### src/rtl/hci_package.sv
// Shared types for the HCI r_valid filter: filter mode encoding and the keep decision.
package hci_package;

    typedef enum logic [1:0] {
        HCI_RVF_ALL    = 2'b00,
        HCI_RVF_READS  = 2'b01,
        HCI_RVF_WRITES = 2'b10,
        HCI_RVF_NONE   = 2'b11
    } hci_rvf_mode_t;

    // head_wen = 1 marks a read transaction (HCI wen polarity).
    function automatic logic rvf_keep(input hci_rvf_mode_t mode, input logic head_wen);
        logic keep;
        case (mode)
            HCI_RVF_ALL:    keep = 1'b1;
            HCI_RVF_READS:  keep = head_wen;
            HCI_RVF_WRITES: keep = ~head_wen;
            default:        keep = 1'b0;
        endcase
        return keep;
    endfunction

endpackage

### src/rtl/hci_core_intf.sv
// Minimal HCI core interface carrying the request and response channels used by the filter.
interface hci_core_intf #(
    parameter int unsigned DW = 32,
    parameter int unsigned AW = 32,
    parameter int unsigned BW = 8,
    parameter int unsigned UW = 1
);
    logic              req;
    logic              gnt;
    logic [AW-1:0]     add;
    logic              wen;
    logic [DW-1:0]     data;
    logic [DW/BW-1:0]  be;
    logic [15:0]       boffs;
    logic              lrdy;
    logic [UW-1:0]     user;
    logic [DW-1:0]     r_data;
    logic              r_valid;
    logic              r_opc;
    logic [UW-1:0]     r_user;

    modport master (
        output req, add, wen, data, be, boffs, lrdy, user,
        input  gnt, r_data, r_valid, r_opc, r_user
    );

    modport slave (
        input  req, add, wen, data, be, boffs, lrdy, user,
        output gnt, r_data, r_valid, r_opc, r_user
    );

endinterface

### src/rtl/hci_core_r_valid_filter_fifo.sv
// In-order tracker of granted request types: 1-bit x DEPTH register FIFO.
module hci_core_r_valid_filter_fifo
    import hci_package::*;
#(
    parameter int unsigned DEPTH = 4
) (
    input  logic                         clk,
    input  logic                         rst,
    input  logic                         flush,
    input  logic                         push,
    input  logic                         pop,
    input  logic                         data,
    output logic                         head,
    output logic [$clog2(DEPTH+1)-1:0]   count,
    output logic                         full,
    output logic                         empty
);

    localparam int unsigned PW = (DEPTH > 1) ? $clog2(DEPTH) : 1;
    localparam int unsigned CW = $clog2(DEPTH + 1);

    logic [DEPTH-1:0] mem;
    logic [PW-1:0]    wptr;
    logic [PW-1:0]    rptr;
    logic [CW-1:0]    cnt;
    logic             do_push;
    logic             do_pop;

    // Explicit wrap keeps DEPTH=1 correct where the pointer has spare range.
    function automatic logic [PW-1:0] next_ptr(input logic [PW-1:0] ptr);
        return (ptr == PW'(DEPTH - 1)) ? '0 : ptr + 1'b1;
    endfunction

    assign do_push = push & (cnt != CW'(DEPTH));
    assign do_pop  = pop & (cnt != '0);

    always_ff @(posedge clk) begin
        if (rst || flush) begin
            mem  <= '0;
            wptr <= '0;
            rptr <= '0;
            cnt  <= '0;
        end else begin
            if (do_push) begin
                mem[wptr] <= data;
                wptr      <= next_ptr(wptr);
            end
            if (do_pop) begin
                rptr <= next_ptr(rptr);
            end
            case ({do_push, do_pop})
                2'b10:   cnt <= cnt + 1'b1;
                2'b01:   cnt <= cnt - 1'b1;
                default: cnt <= cnt;
            endcase
        end
    end

    assign head  = mem[rptr];
    assign count = cnt;
    assign full  = (cnt == CW'(DEPTH));
    assign empty = (cnt == '0);

endmodule

### src/rtl/hci_core_r_valid_filter_ot.sv
// Multi-outstanding r_valid filter between an HCI core initiator and the TCDM interconnect.
module hci_core_r_valid_filter_ot
    import hci_package::*;
#(
    parameter int unsigned DEPTH     = 4,
    parameter int unsigned CNT_WIDTH = 16
) (
    input  logic                         clk_i,
    input  logic                         rst_i,
    input  logic                         clear_i,
    input  logic                         enable_i,
    input  hci_rvf_mode_t                mode_i,
    output logic [$clog2(DEPTH+1)-1:0]   outstanding_o,
    output logic [CNT_WIDTH-1:0]         dropped_o,
    output logic                         full_o,
    output logic                         err_o,
    hci_core_intf.slave                  tcdm_slave,
    hci_core_intf.master                 tcdm_master
);

    logic head_wen;
    logic fifo_full;
    logic fifo_empty;
    logic push;
    logic pop;
    logic keep;
    logic filter_on;
    logic drop;

    logic [CNT_WIDTH-1:0] dropped_q;
    logic                 err_q;

    // Request channel forwards untouched apart from full-gating of req/gnt.
    assign tcdm_master.req   = tcdm_slave.req & ~fifo_full;
    assign tcdm_master.add   = tcdm_slave.add;
    assign tcdm_master.wen   = tcdm_slave.wen;
    assign tcdm_master.data  = tcdm_slave.data;
    assign tcdm_master.be    = tcdm_slave.be;
    assign tcdm_master.boffs = tcdm_slave.boffs;
    assign tcdm_master.lrdy  = tcdm_slave.lrdy;
    assign tcdm_master.user  = tcdm_slave.user;
    assign tcdm_slave.gnt    = tcdm_master.gnt & ~fifo_full;

    assign tcdm_slave.r_data = tcdm_master.r_data;
    assign tcdm_slave.r_opc  = tcdm_master.r_opc;
    assign tcdm_slave.r_user = tcdm_master.r_user;

    assign push = tcdm_slave.req & ~fifo_full & tcdm_master.gnt;
    assign pop  = tcdm_master.r_valid & ~fifo_empty;

    hci_core_r_valid_filter_fifo #(
        .DEPTH (DEPTH)
    ) i_tracker (
        .clk   (clk_i),
        .rst   (rst_i),
        .flush (clear_i),
        .push  (push),
        .pop   (pop),
        .data  (tcdm_slave.wen),
        .head  (head_wen),
        .count (outstanding_o),
        .full  (fifo_full),
        .empty (fifo_empty)
    );

    // An orphan response (empty tracker) has no type to filter on, so it passes unfiltered.
    assign keep      = rvf_keep(mode_i, head_wen);
    assign filter_on = enable_i & ~fifo_empty;
    assign drop      = pop & enable_i & ~keep;

    assign tcdm_slave.r_valid = tcdm_master.r_valid & (~filter_on | keep);

    always_ff @(posedge clk_i) begin
        if (rst_i || clear_i) begin
            dropped_q <= '0;
        end else if (drop && (dropped_q != '1)) begin
            dropped_q <= dropped_q + 1'b1;
        end
    end

    always_ff @(posedge clk_i) begin
        if (rst_i || clear_i) begin
            err_q <= 1'b0;
        end else if (tcdm_master.r_valid && fifo_empty) begin
            err_q <= 1'b1;
        end
    end

    assign dropped_o = dropped_q;
    assign err_o     = err_q;
    assign full_o    = fifo_full;

endmodule

### src/flat_wrapper.sv
// flat-port wrapper written by rule: the top's interface ports become plain ports
module hci_core_r_valid_filter_ot_flat import hci_package::*;
#(
    parameter int unsigned DEPTH     = 4,
    parameter int unsigned CNT_WIDTH = 16
)
  (clk_i, rst_i, clear_i, enable_i, mode_i, outstanding_o, dropped_o, full_o, err_o, tcdm_slave_req, tcdm_slave_add, tcdm_slave_wen, tcdm_slave_data, tcdm_slave_be, tcdm_slave_boffs, tcdm_slave_lrdy, tcdm_slave_user, tcdm_slave_gnt, tcdm_slave_r_data, tcdm_slave_r_valid, tcdm_slave_r_opc, tcdm_slave_r_user, tcdm_master_req, tcdm_master_add, tcdm_master_wen, tcdm_master_data, tcdm_master_be, tcdm_master_boffs, tcdm_master_lrdy, tcdm_master_user, tcdm_master_gnt, tcdm_master_r_data, tcdm_master_r_valid, tcdm_master_r_opc, tcdm_master_r_user);
  hci_core_intf tcdm_slave_i ();
  hci_core_intf tcdm_master_i ();
  input  logic clk_i;
  input  logic rst_i;
  input  logic clear_i;
  input  logic enable_i;
  input  hci_rvf_mode_t mode_i;
  output logic [$clog2(DEPTH+1)-1:0] outstanding_o;
  output logic [CNT_WIDTH-1:0] dropped_o;
  output logic full_o;
  output logic err_o;
  input wire logic [$bits(tcdm_slave_i.req)-1:0] tcdm_slave_req;
  input wire logic [$bits(tcdm_slave_i.add)-1:0] tcdm_slave_add;
  input wire logic [$bits(tcdm_slave_i.wen)-1:0] tcdm_slave_wen;
  input wire logic [$bits(tcdm_slave_i.data)-1:0] tcdm_slave_data;
  input wire logic [$bits(tcdm_slave_i.be)-1:0] tcdm_slave_be;
  input wire logic [$bits(tcdm_slave_i.boffs)-1:0] tcdm_slave_boffs;
  input wire logic [$bits(tcdm_slave_i.lrdy)-1:0] tcdm_slave_lrdy;
  input wire logic [$bits(tcdm_slave_i.user)-1:0] tcdm_slave_user;
  output wire logic [$bits(tcdm_slave_i.gnt)-1:0] tcdm_slave_gnt;
  output wire logic [$bits(tcdm_slave_i.r_data)-1:0] tcdm_slave_r_data;
  output wire logic [$bits(tcdm_slave_i.r_valid)-1:0] tcdm_slave_r_valid;
  output wire logic [$bits(tcdm_slave_i.r_opc)-1:0] tcdm_slave_r_opc;
  output wire logic [$bits(tcdm_slave_i.r_user)-1:0] tcdm_slave_r_user;
  output wire logic [$bits(tcdm_master_i.req)-1:0] tcdm_master_req;
  output wire logic [$bits(tcdm_master_i.add)-1:0] tcdm_master_add;
  output wire logic [$bits(tcdm_master_i.wen)-1:0] tcdm_master_wen;
  output wire logic [$bits(tcdm_master_i.data)-1:0] tcdm_master_data;
  output wire logic [$bits(tcdm_master_i.be)-1:0] tcdm_master_be;
  output wire logic [$bits(tcdm_master_i.boffs)-1:0] tcdm_master_boffs;
  output wire logic [$bits(tcdm_master_i.lrdy)-1:0] tcdm_master_lrdy;
  output wire logic [$bits(tcdm_master_i.user)-1:0] tcdm_master_user;
  input wire logic [$bits(tcdm_master_i.gnt)-1:0] tcdm_master_gnt;
  input wire logic [$bits(tcdm_master_i.r_data)-1:0] tcdm_master_r_data;
  input wire logic [$bits(tcdm_master_i.r_valid)-1:0] tcdm_master_r_valid;
  input wire logic [$bits(tcdm_master_i.r_opc)-1:0] tcdm_master_r_opc;
  input wire logic [$bits(tcdm_master_i.r_user)-1:0] tcdm_master_r_user;
  assign tcdm_slave_i.req = tcdm_slave_req;
  assign tcdm_slave_i.add = tcdm_slave_add;
  assign tcdm_slave_i.wen = tcdm_slave_wen;
  assign tcdm_slave_i.data = tcdm_slave_data;
  assign tcdm_slave_i.be = tcdm_slave_be;
  assign tcdm_slave_i.boffs = tcdm_slave_boffs;
  assign tcdm_slave_i.lrdy = tcdm_slave_lrdy;
  assign tcdm_slave_i.user = tcdm_slave_user;
  assign tcdm_slave_gnt = tcdm_slave_i.gnt;
  assign tcdm_slave_r_data = tcdm_slave_i.r_data;
  assign tcdm_slave_r_valid = tcdm_slave_i.r_valid;
  assign tcdm_slave_r_opc = tcdm_slave_i.r_opc;
  assign tcdm_slave_r_user = tcdm_slave_i.r_user;
  assign tcdm_master_req = tcdm_master_i.req;
  assign tcdm_master_add = tcdm_master_i.add;
  assign tcdm_master_wen = tcdm_master_i.wen;
  assign tcdm_master_data = tcdm_master_i.data;
  assign tcdm_master_be = tcdm_master_i.be;
  assign tcdm_master_boffs = tcdm_master_i.boffs;
  assign tcdm_master_lrdy = tcdm_master_i.lrdy;
  assign tcdm_master_user = tcdm_master_i.user;
  assign tcdm_master_i.gnt = tcdm_master_gnt;
  assign tcdm_master_i.r_data = tcdm_master_r_data;
  assign tcdm_master_i.r_valid = tcdm_master_r_valid;
  assign tcdm_master_i.r_opc = tcdm_master_r_opc;
  assign tcdm_master_i.r_user = tcdm_master_r_user;
  hci_core_r_valid_filter_ot #(.DEPTH(DEPTH), .CNT_WIDTH(CNT_WIDTH)) u_core (.clk_i(clk_i), .rst_i(rst_i), .clear_i(clear_i), .enable_i(enable_i), .mode_i(mode_i), .outstanding_o(outstanding_o), .dropped_o(dropped_o), .full_o(full_o), .err_o(err_o), .tcdm_slave(tcdm_slave_i), .tcdm_master(tcdm_master_i));
endmodule
### config.mk
export PLATFORM = asap7
export DESIGN_NAME = hci_core_r_valid_filter_ot_flat
export DESIGN_NICKNAME = d
export VERILOG_FILES = /design/src/rtl/hci_package.sv /design/src/rtl/hci_core_intf.sv /design/src/rtl/hci_core_r_valid_filter_fifo.sv /design/src/rtl/hci_core_r_valid_filter_ot.sv /design/src/flat_wrapper.sv
export SDC_FILE = /design/constraint.sdc
export NUM_CORES = 1
export LEC_CHECK = 0
export BUFFER_PORTS_ARGS = -buffer_cell BUFx3_ASAP7_75t_R
export CORE_UTILIZATION = 35
export CORNER = WC
export DETAILED_ROUTE_END_ITERATION = 16
export PLACE_DENSITY = 0.76
export REMOVE_ABC_BUFFERS = 1
export SLEW_MARGIN = 0
export SYNTH_ARGS = -nofsm -noshare
export SYNTH_HDL_FRONTEND = slang
export SYNTH_SLANG_ARGS = --single-unit
### constraint.sdc
# times in ps, capacitances in fF
create_clock -name clk_i -period 540 [get_ports clk_i]
set_clock_uncertainty 5 [all_clocks]
set_input_delay 27 -clock clk_i [delete_from_list [all_inputs] [get_ports clk_i]]
set_output_delay 27 -clock clk_i [all_outputs]
set_load 10 [all_outputs]
### asap7_excerpts/config.mk
# Some lines of asap7/config.mk
# The design's config.mk overrides what is set with ?=.
export DONT_USE_CELLS          = *x1p*_ASAP7* *xp*_ASAP7*
export DONT_USE_CELLS          += SDF* ICG*
export MIN_ROUTING_LAYER       ?= M2
export MIN_CLK_ROUTING_LAYER   ?= M4
export MAX_ROUTING_LAYER       ?= M7
### asap7_excerpts/tech.lef
# Some lines of asap7/lef/asap7_tech_1x_201209.lef
LAYER M2
  TYPE ROUTING ;
  DIRECTION HORIZONTAL ;
  WIDTH 0.018 ;
  PITCH 0.045 0.036 ;
END M2
LAYER M3
  TYPE ROUTING ;
  DIRECTION VERTICAL ;
  PITCH 0.036 ;
  WIDTH 0.018 ;
END M3
LAYER M4
  TYPE ROUTING ;
  DIRECTION HORIZONTAL ;
  PITCH 0.048 ;
  WIDTH 0.024 ;
END M4
LAYER M5
  TYPE ROUTING ;
  DIRECTION VERTICAL ;
  PITCH 0.048 ;
  WIDTH 0.024 ;
END M5
LAYER M6
  TYPE ROUTING ;
  DIRECTION HORIZONTAL ;
  PITCH 0.064 ;
  WIDTH 0.032 ;
END M6
LAYER M7
  TYPE ROUTING ;
  DIRECTION VERTICAL ;
  PITCH 0.064 ;
  WIDTH 0.032 ;
  TYPE ROUTING ;
  DIRECTION VERTICAL ;
END M7
# Some lines of asap7/lef/asap7sc7p5t_28_R_1x_220121a.lef
SITE asap7sc7p5t
  CLASS CORE ;
  SIZE 0.054 BY 0.270 ;
END asap7sc7p5t
### asap7_excerpts/setRC.tcl
# Some lines of asap7/setRC.tcl
# kohm/um and fF/um, for estimates until the routed wires are extracted.
set_layer_rc -layer M2 -resistance 4.62311E-02 -capacitance 1.84542E-01
set_layer_rc -layer M3 -resistance 3.63251E-02 -capacitance 1.53955E-01
set_layer_rc -layer M4 -resistance 2.03083E-02 -capacitance 1.89434E-01
set_layer_rc -layer M5 -resistance 1.93005E-02 -capacitance 1.71593E-01
set_layer_rc -layer M6 -resistance 1.18619E-02 -capacitance 1.76146E-01
set_layer_rc -layer M7 -resistance 1.25311E-02 -capacitance 1.47030E-01
set_wire_rc -signal -resistance 3.23151E-02 -capacitance 1.73323E-01
set_wire_rc -clock -resistance 5.13971E-02 -capacitance 1.44549E-01
### asap7_excerpts/cells.lib
/* Parts of the Liberty data used for synthesis and timing (excerpt, values as in the source).
   Cells: for some kinds of gate, the type with the most total area after synthesis (run 1). Some
   cells of the worst setup path after layout (run 1) are included. Delay tables are given for some
   arcs of that path, cut to the rows and columns near its slews and loads. Of an arc's conditions,
   only those that set its delay on the path are kept. Further tables are examples, with their first
   few index points only. All files have the units and conditions of the first. Other cells,
   attributes and tables are omitted. */
/* asap7/lib/NLDM/asap7sc7p5t_INVBUF_RVT_SS_nldm_220122.lib.gz */
library (asap7sc7p5t_INVBUF_RVT_SS_nldm_211120) {
  delay_model : table_lookup;
  capacitive_load_unit (1,ff);
  leakage_power_unit : "1pW";
  time_unit : "1ps";
  voltage_unit : "1V";
  nom_temperature : 100;
  nom_voltage : 0.63;
  operating_conditions (PVT_0P63V_100C) {
    process : 1;
    temperature : 100;
    voltage : 0.63;
  }
  power_lut_template (power_template_7x7_x1) {
    variable_1 : input_transition_time;
    variable_2 : total_output_net_capacitance;
  }
  cell (BUFx2_ASAP7_75t_R) {
    area : 0.0729;
    leakage_power () {
      value : 1885.9;
    }
    pin (Y) {
      direction : output;
      function : "A";
      internal_power () {
        related_pin : "A";
        rise_power (power_template_7x7_x1) {
          index_1 ("5, 10, 20");
          index_2 ("1.44, 2.88");
          values ( \
            "0.136934, 0.143171", \
            "0.135041, 0.141069", \
            "0.130876, 0.135984" \
          );
        }
      }
    }
    pin (A) {
      direction : input;
      capacitance : 0.5065;
    }
  }
  cell (INVx1_ASAP7_75t_R) {
    area : 0.04374;
    leakage_power () {
      value : 707.158;
    }
    pin (Y) {
      direction : output;
      function : "!A";
    }
    pin (A) {
      direction : input;
      capacitance : 0.578766;
    }
  }
}
/* asap7/lib/NLDM/asap7sc7p5t_OA_RVT_SS_nldm_211120.lib.gz */
library (asap7sc7p5t_OA_RVT_SS_nldm_211120) {
  lu_table_template (delay_template_7x7_x1) {
    variable_1 : input_net_transition;
    variable_2 : total_output_net_capacitance;
  }
  cell (OA211x2_ASAP7_75t_R) {
    area : 0.11664;
    pin (Y) {
      direction : output;
      function : "(A1 * B * C) + (A2 * B * C)";
      timing () {
        related_pin : "A1";
        timing_sense : positive_unate;
        timing_type : combinational;
        cell_fall (delay_template_7x7_x1) {
          index_1 ("40, 80");
          index_2 ("1.44, 2.88");
          values ( \
            "56.8861, 62.9885", \
            "65.9658, 72.1268" \
          );
        }
      }
    }
    pin (A1) {
      direction : input;
      capacitance : 0.452518;
    }
    pin (A2) {
      direction : input;
      capacitance : 0.481403;
    }
    pin (B) {
      direction : input;
      capacitance : 0.364942;
    }
    pin (C) {
      direction : input;
      capacitance : 0.375156;
    }
  }
  cell (OA21x2_ASAP7_75t_R) {
    area : 0.10206;
    pin (Y) {
      direction : output;
      function : "(A1 * B) + (A2 * B)";
      timing () {
        related_pin : "B";
        timing_sense : positive_unate;
        timing_type : combinational;
        when : "(A1 * !A2)";
        cell_fall (delay_template_7x7_x1) {
          index_1 ("10, 20, 40");
          index_2 ("5.76, 11.52, 23.04");
          values ( \
            "38.8608, 53.213, 81.2857", \
            "42.6134, 56.975, 85.0518", \
            "49.6834, 63.9772, 92.1073" \
          );
        }
      }
    }
    pin (A1) {
      direction : input;
      capacitance : 0.513005;
    }
    pin (A2) {
      direction : input;
      capacitance : 0.542924;
    }
    pin (B) {
      direction : input;
      capacitance : 0.531608;
    }
  }
}
/* asap7/lib/NLDM/asap7sc7p5t_SEQ_RVT_SS_nldm_220123.lib */
library (asap7sc7p5t_SEQ_RVT_SS_nldm_220123) {
  lu_table_template (delay_template_7x7) {
    variable_1 : input_net_transition;
    variable_2 : total_output_net_capacitance;
  }
  cell (DFFHQNx1_ASAP7_75t_R) {
    area : 0.2916;
    leakage_power () {
      value : 3148.24;
    }
    pin (QN) {
      direction : output;
      function : "IQN";
      timing () {
        related_pin : "CLK";
        timing_sense : non_unate;
        timing_type : rising_edge;
        cell_fall (delay_template_7x7) {
          index_1 ("80, 160");
          index_2 ("0.72, 1.44, 2.88");
          values ( \
            "91.8459, 100.137, 113.216", \
            "106.723, 115.02, 128.135" \
          );
        }
      }
    }
    pin (CLK) {
      direction : input;
      capacitance : 0.446638;
    }
    pin (D) {
      direction : input;
      capacitance : 0.524726;
    }
    ff (IQN,IQNN) {
      clocked_on : "CLK";
      next_state : "!D";
    }
  }
}
/* asap7/lib/NLDM/asap7sc7p5t_SIMPLE_RVT_SS_nldm_211120.lib.gz */
library (asap7sc7p5t_SIMPLE_RVT_SS_nldm_211120) {
  lu_table_template (delay_template_7x7_x1) {
    variable_1 : input_net_transition;
    variable_2 : total_output_net_capacitance;
  }
  cell (AND2x2_ASAP7_75t_R) {
    area : 0.08748;
    pin (Y) {
      direction : output;
      function : "(A * B)";
      timing () {
        related_pin : "B";
        timing_sense : positive_unate;
        timing_type : combinational;
        cell_rise (delay_template_7x7_x1) {
          index_1 ("5, 10, 20");
          index_2 ("1.44, 2.88, 5.76");
          values ( \
            "27.9971, 33.6814, 43.6938", \
            "29.6422, 35.3243, 45.3045", \
            "32.8624, 38.5289, 48.544" \
          );
        }
      }
    }
    pin (A) {
      direction : input;
      capacitance : 0.447496;
    }
    pin (B) {
      direction : input;
      capacitance : 0.490388;
    }
  }
  cell (OR4x1_ASAP7_75t_R) {
    area : 0.10206;
    pin (Y) {
      direction : output;
      function : "(A) + (B) + (C) + (D)";
      timing () {
        related_pin : "D";
        timing_sense : positive_unate;
        timing_type : combinational;
        cell_fall (delay_template_7x7_x1) {
          index_1 ("40, 80");
          index_2 ("2.88, 5.76, 11.52");
          values ( \
            "79.3043, 96.0238, 125.631", \
            "84.9038, 101.72, 131.353" \
          );
        }
      }
    }
    pin (A) {
      direction : input;
      capacitance : 0.553988;
    }
    pin (B) {
      direction : input;
      capacitance : 0.50988;
    }
    pin (C) {
      direction : input;
      capacitance : 0.505853;
    }
    pin (D) {
      direction : input;
      capacitance : 0.524946;
    }
  }
  cell (OR5x1_ASAP7_75t_R) {
    area : 0.11664;
    pin (Y) {
      direction : output;
      function : "(A) + (B) + (C) + (D) + (E)";
      timing () {
        related_pin : "E";
        timing_sense : positive_unate;
        timing_type : combinational;
        cell_fall (delay_template_7x7_x1) {
          index_1 ("20, 40, 80, 160");
          index_2 ("1.44, 2.88, 5.76, 11.52");
          values ( \
            "80.7947, 91.9709, 110.042, 140.961", \
            "83.8743, 95.0801, 113.129, 144.065", \
            "89.0235, 100.183, 118.266, 149.24", \
            "95.5176, 107.078, 125.597, 156.849" \
          );
        }
      }
    }
    pin (A) {
      direction : input;
      capacitance : 0.483058;
    }
    pin (B) {
      direction : input;
      capacitance : 0.434739;
    }
    pin (C) {
      direction : input;
      capacitance : 0.433194;
    }
    pin (D) {
      direction : input;
      capacitance : 0.434474;
    }
    pin (E) {
      direction : input;
      capacitance : 0.47167;
    }
  }
  cell (XNOR2x2_ASAP7_75t_R) {
    area : 0.16038;
    pin (Y) {
      direction : output;
      function : "(A * B) + (!A * !B)";
      timing () {
        related_pin : "B";
        timing_sense : negative_unate;
        timing_type : combinational;
        when : "!A";
        cell_rise (delay_template_7x7_x1) {
          index_1 ("40, 80");
          index_2 ("1.44, 2.88, 5.76");
          values ( \
            "52.4053, 57.6436, 67.4198", \
            "60.2124, 65.4359, 75.0696" \
          );
        }
      }
    }
    pin (A) {
      direction : input;
      capacitance : 0.902191;
    }
    pin (B) {
      direction : input;
      capacitance : 0.858791;
    }
  }
}
## Yosys cells after proc, flatten, opt, wreduce, memory -nomap -nowiden

Index checks and enable logic that the tools add are counted.

| cells by class | value |
|---|---|
| bitwise gates (word level) | 16 |
| reductions and logical operators | 8 |
| add/subtract/negate cells | 5 |
| muxes and demuxes | 9 |
| eq/ne operators | 9 |
| $lt $le $gt $ge | 3 |

Operators by type and width:

| cell | number |
|---|---|
| 16-bit by 1-bit adder with 16-bit output, second input constant | 1 |
| 16-bit != test, second input constant | 1 |
| 1-bit AND | 10 |
| 2-bit == test, second input constant | 4 |
| 2-bit by 3-bit less-than comparator with 1-bit output, second input constant | 2 |
| 3-bit case mux with 2 select lines | 1 |
| 1-bit inverter | 5 |
| 2-bit by 1-bit adder with 2-bit output, second input constant | 2 |
| 4-bit bitwise mux | 1 |
| 2-bit by 1-bit == test with 1-bit output, second input constant | 2 |
| 2-bit two-way mux | 2 |
| 3-bit by 1-bit adder with 3-bit output, second input constant | 1 |
| 3-bit == test, second input constant | 1 |
| 1-bit logical AND | 3 |
| 3-bit zero test | 1 |
| 3-bit != test, second input constant | 1 |
| 1-bit case mux with 3 select lines | 1 |
| 3-bit nonzero test | 1 |
| 3-bit by 1-bit subtractor with 3-bit output, second input constant | 1 |
| 1-bit binary-select mux with 2-bit select | 1 |
| 1-bit demux with 2-bit select | 1 |
| 2-bit by 1-bit >= comparator with 1-bit output, second input constant | 1 |
| 2-bit zero test | 1 |
| 1-bit two-way mux | 2 |
| 3 further kinds | 3 |

| storage, ports and cells | value |
|---|---|
| bits of input ports | 130 |
| output and inout bits | 145 |
| register bits | 28 |

## Longest topological paths before layout

Gate-level depths: netlist (run 1).

| logic depth | value |
|---|---|
| depth after elaboration | 7 |
| mapped depth | 8 |
| gate-level depth less buffers | 6 |

## Hierarchy

Synthesis (run 1) repeated with hierarchy kept, for this count alone.

| unflattened totals | value |
|---|---|
| cell total of the unflattened synthesis | 327 |
| area total of the unflattened synthesis | 33.913 sq um |

By module, submodules not included:

| module | times used | cells each | area each (sq um) |
|---|---|---|---|
| hci_core_r_valid_filter_ot | 1 | 246 | 23.911 |
| hci_core_r_valid_filter_fifo | 1 | 81 | 10.002 |

## Worst setup path before layout (run 1)

Ideal clock, no wire load.

| timing path | value |
|---|---|
| path kind | reg-to-reg |
| start point | register u_core.dropped_q[4] (netlist: u_core.dropped_o[4]) |
| end point | register u_core.dropped_q[1] (netlist: u_core.dropped_o[1]) |
| stages on the path, launching flop included | 8 |
| data arrival time | 447.7 ps |
| setup slack | 58.1 ps |
| cell sequence | DFFHQNx1 > OR5x1 > OR4x1 > OA211x2 > OA21x2 > BUFx6f > NAND2x1 > AND3x2 |

| on the way | value |
|---|---|
| word-level cells in the longest chain between the ends | 2 |

Ends and longest elaborated chain:

| item | RTL line | source |
|---|---|---|
| start: declaration | hci_core_r_valid_filter_ot.sv:30 | `logic [CNT_WIDTH-1:0] dropped_q;` |
| start signal: assignment | hci_core_r_valid_filter_ot.sv:77 | `dropped_q <= dropped_q + 1'b1;` |
| 16-bit != test | hci_core_r_valid_filter_ot.sv:76 | `end else if (drop && (dropped_q != '1)) begin` |
| 1-bit logical AND | hci_core_r_valid_filter_ot.sv:76 |  |

Every way passes these cells.
A chain may end at the register's enable or synchronous reset.

## Final worst setup path (run 1)

| timing path | value |
|---|---|
| start point | register u_core.dropped_q[4] (netlist: u_core.dropped_o[4]) |
| end point | register u_core.dropped_q[0] (netlist: u_core.dropped_o[0]) |

Same word-level chain as after synthesis.

## The excerpt's cells in the synthesized netlist (run 1)

Instances and area:

| library cell | number | area of all instances (sq um) |
|---|---|---|
| BUFx2 | 131 | 9.550 |
| DFFHQNx1 | 28 | 8.165 |
| INVx1 | 27 | 1.181 |
| OA21x2 | 11 | 1.123 |
| XNOR2x2 | 7 | 1.123 |
| OA211x2 | 8 | 0.933 |
| AND2x2 | 10 | 0.875 |
| OR4x1 | 5 | 0.510 |
| OR5x1 | 2 | 0.233 |
| other types (16) | 78 | 7.713 |
| all cells | 307 | 31.405 |

## Cell delays on the worst setup path of the routed design (run 1)

Loads are pin plus wire capacitance. Wire resistance can move a delay away from a plain table lookup.

| launch | value |
|---|---|
| path kind | reg-to-reg |
| clock arrival at the launching flip-flop | 82.5 ps |

Arc by arc:

| library cell | timing arc | transitions | input wire delay (ps) | input slew (ps) | output load (fF) | cell delay (ps) | arrival at the output (ps) |
|---|---|---|---|---|---|---|---|
| DFFHQNx1 | CLK to QN | rise to fall | 0.0 | 82.7 | 2.59 | 111.0 | 193.5 |
| OR5x1 | E to Y | fall to fall | 0.2 | 52.7 | 3.05 | 97.6 | 291.3 |
| OR4x1 | D to Y | fall to fall | 0.5 | 51.7 | 4.33 | 89.1 | 380.9 |
| OA211x2 | A1 to Y | fall to fall | 0.6 | 61.2 | 1.99 | 64.0 | 445.4 |
| OA21x2 | B to Y | fall to fall | 0.2 | 27.3 | 10.76 | 56.8 | 502.5 |
| XNOR2x2 | B to Y | fall to rise | 0.4 | 67.3 | 0.51 | 54.4 | 557.3 |
| AND2x2 | B to Y | rise to rise | 0.0 | 15.7 | 0.62 | 28.2 | 585.5 |

| end of the path | value |
|---|---|
| data arrival time | 585.6 ps |
| data required time | 605.1 ps |
| setup slack | 19.6 ps |

==> impl_metrics.env, run 1 <==
export IMPL_status="finished clean"
export IMPL_vias=2038
export IMPL_final_max_slew_viol_count=0
export IMPL_path_cells="OR5x1 -> OR4x1 -> OA211x2 -> OA21x2 -> XNOR2x2 -> AND2x2"
export IMPL_die_x_um=11.5
export IMPL_swShare=0.276
export IMPL_grt_overflow=0
export IMPL_cts_setup_buffers=0
export IMPL_internal_power_w=0.0000586
export IMPL_synth_cell_types=25
export IMPL_setup_slack_ps=19.6
export IMPL_dp_hpwl_um=1910
export IMPL_cts_tree="built"
export IMPL_synth_top_area_frac=0.304
export IMPL_place_ws_ps=31.9
export IMPL_fin_util=0.314
export IMPL_synth_largest_area_cell="BUFx2"
export IMPL_grt_pass1_wl_um=2350
export IMPL_hold_class="input pin to flop"
export IMPL_cap_viol_max_count=0
export IMPL_clk_latency_ps=84
export IMPL_setup_viol_count_final=0
export IMPL_ys_warn_count=1
export IMPL_dr_pass1_iters=4
export IMPL_drtIter0Drc=52
export IMPL_dieArea_um2=132
export IMPL_max_slew_margin=0.251
export IMPL_cts_max_path_buffers=2
export IMPL_grt_start_max_net_pins=24
export IMPL_route_m3_wl_um=231
export IMPL_leakagePower_nw=374
export IMPL_clock_sinks=28
export IMPL_rsz0062_at_grt="no"
export IMPL_fin_tns_setup_ps=0
export IMPL_syn_area_per_cell_um2=0.102
export IMPL_combPwrFrac=0.143
export IMPL_powerDensity_nw_per_um2=3000
export IMPL_route_m4_wl_um=634
export IMPL_routedWlPerCell_um=7.01
export IMPL_synth_most_common_cell="BUFx2"
export IMPL_antenna_left=0
export IMPL_critPathBufInv=0
export IMPL_synthesis_area_um2=31.4
export IMPL_holdWs_ps=1.89
export IMPL_gp_congestion=0.772
export IMPL_grt_use_total=0.178
export IMPL_root_buffer="BUFx2"
export IMPL_cp_data_arrival_time_ps=586
export IMPL_async_flop_share=0
export IMPL_die_y_um=11.5
export IMPL_fmax_mhz=1920
export IMPL_p_switching_w=0.0000225
export IMPL_crit_type="flop to flop"
export IMPL_placed_area_um2=26.5
export IMPL_slowest_stage="DFFHQNx1"
export IMPL_cts_buffers=3
export IMPL_synthCells=307
export IMPL_period_minus_slack_ps=520
export IMPL_ys_flop_type="DFFHQNx1"
export IMPL_initial_core_util=0.364
export IMPL_start_kind="flop"
export IMPL_ys_ff_latch=28
export IMPL_h_tree_depth=1
export IMPL_wl_m2_um=177
export IMPL_grt_pass1_vias=1716
export IMPL_areaGrowthSynthToFinish_pct=-13.7
export IMPL_antennaDiodeCount=0
export IMPL_rows=34
export IMPL_io_buffers=34
export IMPL_worst_pin_slew_ps=240
export IMPL_fin_crit_sh=0.964
export IMPL_drc_errors=0
export IMPL_critPathMaxFanout=13
export IMPL_end_kind="flop"
export IMPL_ios=275
export IMPL_core_area_um2=86.3
export IMPL_crit_family="simple AND/OR/NAND/NOR gates"
export IMPL_fin_area_um2=27.1
export IMPL_cp_required_ps=605
export IMPL_final_net_count=348
export IMPL_yosys_top_cells_area="BUFx2 (30%), DFFHQNx1 (26%), INVx1 (3.8%), OA21x2 (3.6%), XNOR2x2 (3.6%)"
export IMPL_seq_area_frac_synth=0.260
export IMPL_via_per_inst=7.15
export IMPL_postRouteWirelength_um=2000
export IMPL_finalHoldViolCount=0
export IMPL_cts_clk_slew_worst_paths_ps=83
export IMPL_drive_gt1_frac=0.396
export IMPL_critical_path_max_stage_delay_ps=111
export IMPL_ys_top_cells_by_count="BUFx2 (131), DFFHQNx1 (28), INVx1 (27), AND3x1 (12), NAND2x1 (12)"
export IMPL_peakVddDrop_mv=0.988
export IMPL_p_clk_frac=0.252
export IMPL_seq_power_share=0.606
==> worst paths after layout <==
| kind | from | endpoint | slack (ps) | cells past startpoint |
|---|---|---|---|---|
| max reg2reg | u_core.dropped_o[4]$_SDFFE_PP0P_ | u_core.dropped_o[0]$_SDFFE_PP0P_ | 20 | 6 |
| min reg2reg | u_core.dropped_o[15]$_SDFFE_PP0P_ | u_core.dropped_o[15]$_SDFFE_PP0P_ | 78 | 1 |
| min | tcdm_master_r_valid | u_core.dropped_o[15]$_SDFFE_PP0P_ | 2 | 4 |
| max | u_core.dropped_o[4]$_SDFFE_PP0P_ | u_core.dropped_o[0]$_SDFFE_PP0P_ | 20 | 6 |
==> sequential cells by signal, indices dropped and copies added (netlist names) <==
name,count
u_core.i_tracker.mem,4
u_core.i_tracker.count,3
u_core.err_o,1
u_core.dropped_o,16
u_core.i_tracker.rptr,2
u_core.i_tracker.wptr,2
==> cell usage in the layout, fill, tap and decap left out, drive strengths merged <==
master,n
AOI211,1
AND3,13
AOI21,4
XNOR2,7
OR2,4
AND4,3
AO21,11
OA21,11
BUF,43
OR4,5
AOI221,1
NOR2,10
INV,29
NOR3,2
AND2,10
OR5,2
OR3,7
NAND3,1
DFFHQN,28
OAI21,5
OA211,8
NAND2,12
==> routing by layer <==
layer  share of wire  up-vias  GRT usage
M7            0.0050        -    0.00739
M6             0.014       10     0.0253
M5              0.46       52      0.487
M4              0.32      208      0.317
M3              0.12      196     0.0831
M1                 -      675          -
M2             0.089      897     0.0887
==> what timing repair did <==
action,CTS,global route
resized for setup,0,0
hold endpoints to repair,6,0
hold buffers,4,0
==> worst reg2reg max path: cells and delay by family (launching register included) <==
family	cells	stage delay (ps)
AOI/OAI and AO/OA	2	122
xor gates and xnor gates	1	55
DFF	1	111
and+or+nand+nor	3	216
==> area by class of cell <==
cell class | instances | area, um^2
well taps | 68 | 1.98
multi-input cells | 117 | 12.0
clock buffers | 3 | 0.219
repair buffers | 40 | 3.41
clock inverters | 1 | 0.0729
flip-flops and latches | 28 | 8.16
inverters | 28 | 1.24
fillers | 418 | 59.2
==> per-stage QoR <==
step | total power, W | instances
floorplan | 0.0000588 | 173
global placement | 0.0000624 | 277
detailed placement | 0.0000626 | 277
CTS | 0.0000814 | 285
global route | 0.0000830 | 285
finish | 0.0000814 | 285
==> cell families (layout without fill, tap and decap cells) <==
| group | after synthesis | after routing | synth area share |
|---|---|---|---|
| buffers and inverters | 162 | 72 | 0.357 |
| AND/OR/NAND/NOR | 69 | 69 | 0.205 |
| AO/OA/AOI/OAI | 41 | 41 | 0.142 |
| flip-flops | 28 | 28 | 0.260 |
| XOR/XNOR | 7 | 7 | 0.0357 |
==> power by group through the flow <==
stage	registers [W]	logic (W)	clock network (W)
after global routing	0.0000494	0.0000121	0.0000215
final	0.0000493	0.0000116	0.0000205
after detailed placement	0.0000513	0.0000113	0
after CTS	0.0000493	0.0000117	0.0000204
after floorplan	0.0000512	0.00000755	0
after global placement	0.0000513	0.0000112	0
(Power assumes the default switching activity.)
==> run 2: changes to the inputs <==
- CORE_UTILIZATION: 35 -> 33
- PLACE_DENSITY: 0.76 -> 0.75
- clock period: 540 -> 470 ps (I/O delays scaled with it)
==> impl_metrics.env, run 2 (synthesis gave the netlist of run 1 again) <==
export IMPL_die_x_um=11.8
export IMPL_slowest_stage="DFFHQNx1"
export IMPL_via_per_inst=7.04
export IMPL_path_cells="NAND2x1 -> OA211x2 -> NOR3x1 -> BUFx3 -> NOR2x2 -> OA21x2 -> BUFx6f"
export IMPL_root_buffer="BUFx2"
export IMPL_die_y_um=11.8
export IMPL_areaGrowthSynthToFinish_pct=-6.96
export IMPL_powerDensity_nw_per_um2=3260
export IMPL_drive_gt1_frac=0.463
export IMPL_dr_pass1_iters=4
export IMPL_hold_class="input pin to flop"
export IMPL_placedCellCount=292
export IMPL_wl_m2_um=174
export IMPL_setup_slack_ps=0.722
export IMPL_fin_area_um2=29.2
export IMPL_p_clk_frac=0.249
export IMPL_vias=2196
export IMPL_reg2reg_slack_ps=13
export IMPL_whs_endpoint="u_core.dropped_o[9]$_SDFFE_PP0P_"
export IMPL_end_kind="output port"
export IMPL_route_m3_wl_um=213
export IMPL_hold_depth=5
export IMPL_final_net_count=373
export IMPL_period_minus_slack_ps=469
export IMPL_swShare=0.278
export IMPL_fin_tns_setup_ps=0
export IMPL_final_cell_count_no_fill=312
export IMPL_critical_path_max_stage_delay_ps=124
export IMPL_final_max_slew_viol_count=0
export IMPL_antennaDiodeCount=0
export IMPL_final_common_cell="BUFx3"
export IMPL_start_kind="flop"
export IMPL_internal_power_w=0.0000684
export IMPL_cp_required_ps=442
export IMPL_cts_clk_slew_worst_paths_ps=84
export IMPL_seq_power_share=0.591
export IMPL_leakagePower_nw=418
export IMPL_combPwrFrac=0.160
export IMPL_grt_start_max_net_pins=24
export IMPL_peakVddDrop_mv=1.15
export IMPL_p_switching_w=0.0000265
export IMPL_postRouteWirelength_um=2060
export IMPL_clk_latency_ps=83
export IMPL_initial_core_util=0.342
export IMPL_hold_start="rst_i"
export IMPL_cts_tree="built"
export IMPL_ios=275
export IMPL_r2r_cells=6
export IMPL_dieArea_um2=138
export IMPL_grt_use_total=0.174
export IMPL_fin_crit_sh=0.998
export IMPL_worst_pin_slew_ps=250
export IMPL_h_tree_depth=1
export IMPL_crit_type="flop to output port"
export IMPL_grt_overflow=0
export IMPL_drc_errors=0
export IMPL_placed_area_um2=27.5
export IMPL_p_total_w=0.0000954
export IMPL_critPathMaxFanout=6
export IMPL_fill_cells=436
export IMPL_cts_max_path_buffers=2
export IMPL_dp_hpwl_um=1940
export IMPL_status="finished clean"
export IMPL_largest_reg_flops=16
export IMPL_cap_viol_max_count=0
export IMPL_cp_data_arrival_time_ps=441
export IMPL_multiInputGateArea_um2=12.2
export IMPL_clock_sinks=28
export IMPL_fmax_mhz=2130
export IMPL_final_cell_mix="BUFx3 (34), BUFx2 (31), DFFHQNx1 (28)"
export IMPL_place_ws_ps=1.52
export IMPL_route_m4_wl_um=621
export IMPL_grt_pass1_wl_um=2380
export IMPL_r2r_start="u_core.dropped_o[4]$_SDFFE_PP0P_"
export IMPL_rsz0062_at_grt="yes"
export IMPL_drtIter0Drc=61
export IMPL_max_slew_margin=0.220
export IMPL_grt_pass1_vias=1822
export IMPL_core_area_um2=91.9
export IMPL_cts_buffers=3
export IMPL_routedWlPerCell_um=6.61
export IMPL_finalHoldViolCount=0
export IMPL_antenna_left=0
export IMPL_setup_viol_count_final=0
export IMPL_rr_endpoint="u_core.dropped_o[0]$_SDFFE_PP0P_"
export IMPL_gp_congestion=0.753
export IMPL_io_buffers=34
export IMPL_rows=35
export IMPL_regArea_um2=8.16
run 2: worst max path at each step:
| stage | from | to | slack, ps |
|---|---|---|---|
| 2_1_floorplan | u_core.dropped_o[4]$_SDFFE_PP0P_ | u_core.dropped_o[0]$_SDFFE_PP0P_ | -14 |
| 3_3_place_gp | u_core.dropped_o[3]$_SDFFE_PP0P_ | u_core.dropped_o[0]$_SDFFE_PP0P_ | 9 |
| 3_5_place_dp | u_core.dropped_o[3]$_SDFFE_PP0P_ | u_core.dropped_o[6]$_SDFFE_PP0P_ | 2 |
| 4_1_cts | u_core.i_tracker.rptr[0]$_SDFFE_PP0P_ | tcdm_slave_r_valid | -2 |
| 5_1_grt | u_core.i_tracker.rptr[0]$_SDFFE_PP0P_ | tcdm_slave_r_valid | -10 |
| 6_report | u_core.i_tracker.rptr[0]$_SDFFE_PP0P_ | tcdm_slave_r_valid | 0.7 |
run 2: final cells by class:
| cell class | count | share of cell area |
|---|---|---|
| flip-flops and latches | 28 | 0.279 |
| repair buffers | 64 | 0.182 |
| clock inverters | 1 | 0.00250 |
| inverters | 28 | 0.0424 |
| well taps | 70 | 0.0699 |
| clock buffers | 3 | 0.00749 |
| multi-input cells | 118 | 0.417 |
run 2: timing repair:
action / CTS / global route
hold endpoints to repair: 8 / 0
hold buffers: 6 / 0
resized for setup: 4 / 0
pin swaps: 2 / 3
setup endpoints to repair: 3 / 12
setup buffers: 3 / 6
gates cloned: 0 / 1
run 2: routing by layer:
layer	track usage	share of wire	up-vias
M4	0.279	0.30	234
M2	0.0861	0.084	899
M7	0.0152	0.014	-
M6	0.0603	0.035	22
M1	-	-	727
M5	0.484	0.46	88
M3	0.0768	0.10	226
run 2: power by group through the flow:
stage | combinational (W) | sequential [W] | clock [W]
floorplan | 0.00000865 | 0.0000588 | 0
global placement | 0.0000135 | 0.0000586 | 0
detailed placement | 0.0000135 | 0.0000586 | 0
CTS | 0.0000148 | 0.0000563 | 0.0000238
global route | 0.0000158 | 0.0000564 | 0.0000252
finish | 0.0000152 | 0.0000563 | 0.0000238
run 2: worst max-delay path: cells and delay by family (launching register included):
kind            cells  cell delay (ps)
buf+inv             2               70
compound gates      2              100
flops               1              124
simple gates        3               62
run 2: metrics by stage:
stage	hold WS (ps)	util
2_1_floorplan	42.0	-
3_3_place_gp	42.5	0.300
3_5_place_dp	42.5	0.300
4_1_cts	8.96	0.311
5_1_grt	10.6	0.318
6_report	8.89	0.318
==> run 3: changes to the inputs <==
- REMOVE_ABC_BUFFERS: 1 -> default
- SETUP_SLACK_MARGIN: default -> 40.0
==> impl_metrics.env, run 3 (synthesis gave the netlist of run 1 again) <==
export IMPL_status="finished clean"
export IMPL_setup_viol_count_final=0
export IMPL_antenna_left=0
export IMPL_synth_fp_nets=437
export IMPL_final_cell_count_no_fill=319
export IMPL_placed_area_um2=27.7
export IMPL_core_area_um2=91.9
export IMPL_clock_sinks=28
export IMPL_critPathMaxFanout=11
export IMPL_die_y_um=11.8
export IMPL_r2r_start="u_core.dropped_o[3]$_SDFFE_PP0P_"
export IMPL_drc_errors=0
export IMPL_place_ws_ps=13.0
export IMPL_critical_path_max_stage_delay_ps=97
export IMPL_final_net_count=380
export IMPL_regArea_um2=8.16
export IMPL_hold_class="input pin to flop"
export IMPL_cts_max_path_buffers=2
export IMPL_start_kind="flop"
export IMPL_max_slew_margin=0.261
export IMPL_cp_required_ps=534
export IMPL_path_cells="OR5x1 -> OR4x1 -> OA211x2 -> OA21x2 -> XNOR2x2 -> AND2x2"
export IMPL_grt_use_total=0.0424
export IMPL_fmax_mhz=2190
export IMPL_period_minus_slack_ps=456
export IMPL_antennaDiodeCount=0
export IMPL_cap_viol_max_count=0
export IMPL_via_per_inst=6.21
export IMPL_final_common_cell="BUFx2"
export IMPL_cp_startpoint="u_core.dropped_o[3]$_SDFFE_PP0P_"
export IMPL_cts_clk_slew_worst_paths_ps=79
export IMPL_fill_cells=408
export IMPL_rows=35
export IMPL_vias=1980
export IMPL_finalHoldViolCount=0
export IMPL_initial_core_util=0.342
export IMPL_critPathBufInv=0
export IMPL_largest_reg_flops=16
export IMPL_multiInputGateArea_um2=12.2
export IMPL_holdWs_ps=11.2
export IMPL_grt_overflow=0
export IMPL_peakVddDrop_mv=1.04
export IMPL_placedCellCount=295
export IMPL_fin_tns_setup_ps=0
export IMPL_fin_crit_sh=0.971
export IMPL_rsz0062_at_grt="yes"
export IMPL_powerDensity_nw_per_um2=3190
export IMPL_dr_pass1_iters=3
export IMPL_grt_start_max_net_pins=24
export IMPL_hold_start="rst_i"
export IMPL_worst_pin_slew_ps=236
export IMPL_areaGrowthSynthToFinish_pct=-4.92
export IMPL_root_buffer="BUFx2"
export IMPL_grt_pass1_vias=1795
export IMPL_dp_hpwl_um=381
export IMPL_slowest_stage="DFFHQNx1"
export IMPL_crit_type="flop to flop"
export IMPL_leakagePower_nw=433
export IMPL_grt_pass1_wl_um=784
export IMPL_ios=275
export IMPL_cp_data_arrival_time_ps=520
export IMPL_clk_latency_ps=77
export IMPL_cts_tree="built"
export IMPL_drive_gt1_frac=0.490
export IMPL_setup_slack_ps=13.6
export IMPL_final_cell_mix="BUFx2 (37), BUFx3 (36), DFFHQNx1 (28)"
export IMPL_fin_area_um2=29.9
export IMPL_postRouteWirelength_um=505
export IMPL_gp_congestion=0.516
export IMPL_crit_family="simple AND/OR/NAND/NOR gates"
export IMPL_end_kind="flop"
export IMPL_io_buffers=34
export IMPL_routedWlPerCell_um=1.58
export IMPL_final_max_slew_viol_count=0
export IMPL_drtIter0Drc=74
export IMPL_die_x_um=11.8
export IMPL_h_tree_depth=1
export IMPL_dieArea_um2=138
export IMPL_cts_buffers=3
run 3: cell count changes in the layout (fill, tap and decap cells not counted):
| cell | before | now |
|---|---|---|
| BUFx2 | 31 | 37 |
| BUFx3 | 34 | 36 |
| INVx1 | 27 | 26 |
| INVx2 | 1 | 2 |
| NAND2x1 | 12 | 11 |
| NAND2x2 | 0 | 1 |
| NOR2x1 | 9 | 8 |
| NOR2x2 | 1 | 2 |
| OA21x2 | 12 | 11 |
run 3: metrics by stage:
step,util,total power (W)
final,0.325,0.0000953
after CTS,0.320,0.0000951
after global placement,0.302,0.0000723
after floorplan,-,0.000131
after global routing,0.325,0.0000972
after detailed placement,0.302,0.0000724
run 3: path summary, 6_finish.rpt:
check	endpoint	slack (ps)	cells after the start
worst min register to register	u_core.dropped_o[11]$_SDFFE_PP0P_	88	1
worst max-delay path	u_core.dropped_o[0]$_SDFFE_PP0P_	14	6
worst min-delay path	u_core.dropped_o[9]$_SDFFE_PP0P_	11	5
worst max register to register	u_core.dropped_o[0]$_SDFFE_PP0P_	14	6
run 3: worst register-to-register path: cells and delay by family, from the launching register on:
family           cells  stage delay [ps]
AO/OA/AOI/OAI        2              110
flip-flops           1               97
AND/OR/NAND/NOR      3              180
XOR/XNOR             1               53
run 3: report_power, final:
group,internal (W),switching [W]
Combinational,0.00000694,0.00000846
Clock,0.00000601,0.0000172
Sequential,0.0000559,0.000000382
run 3: repair_timing:
action                     4_1_cts  5_1_grt
hold endpoints to repair         9        0
hold buffers                     6        0
resized for setup                8        1
gates cloned                     0        0
setup endpoints to repair       19       20
setup buffers                    9        5
pin swaps                       10        8
run 3: per-layer routing:
layer,part of all wire,wire [um],vias up,global-route usage
M3,0.41,205,124,0.0735
M6,0.018,9,0,0.0129
M7,0,0,-,0
M5,0.067,34,56,0.0124
M2,0.36,183,900,0.0926
M1,-,-,739,-
M4,0.14,72,161,0.0234
run 3: layout make-up:
type | count | share of cell area
Tap cell | 70 | 0.0684
Clock buffer | 3 | 0.00732
Clock inverter | 1 | 0.00244
Timing Repair Buffer | 72 | 0.198
Multi-Input combinational cell | 117 | 0.408
Inverter | 28 | 0.0420
Sequential cell | 28 | 0.273
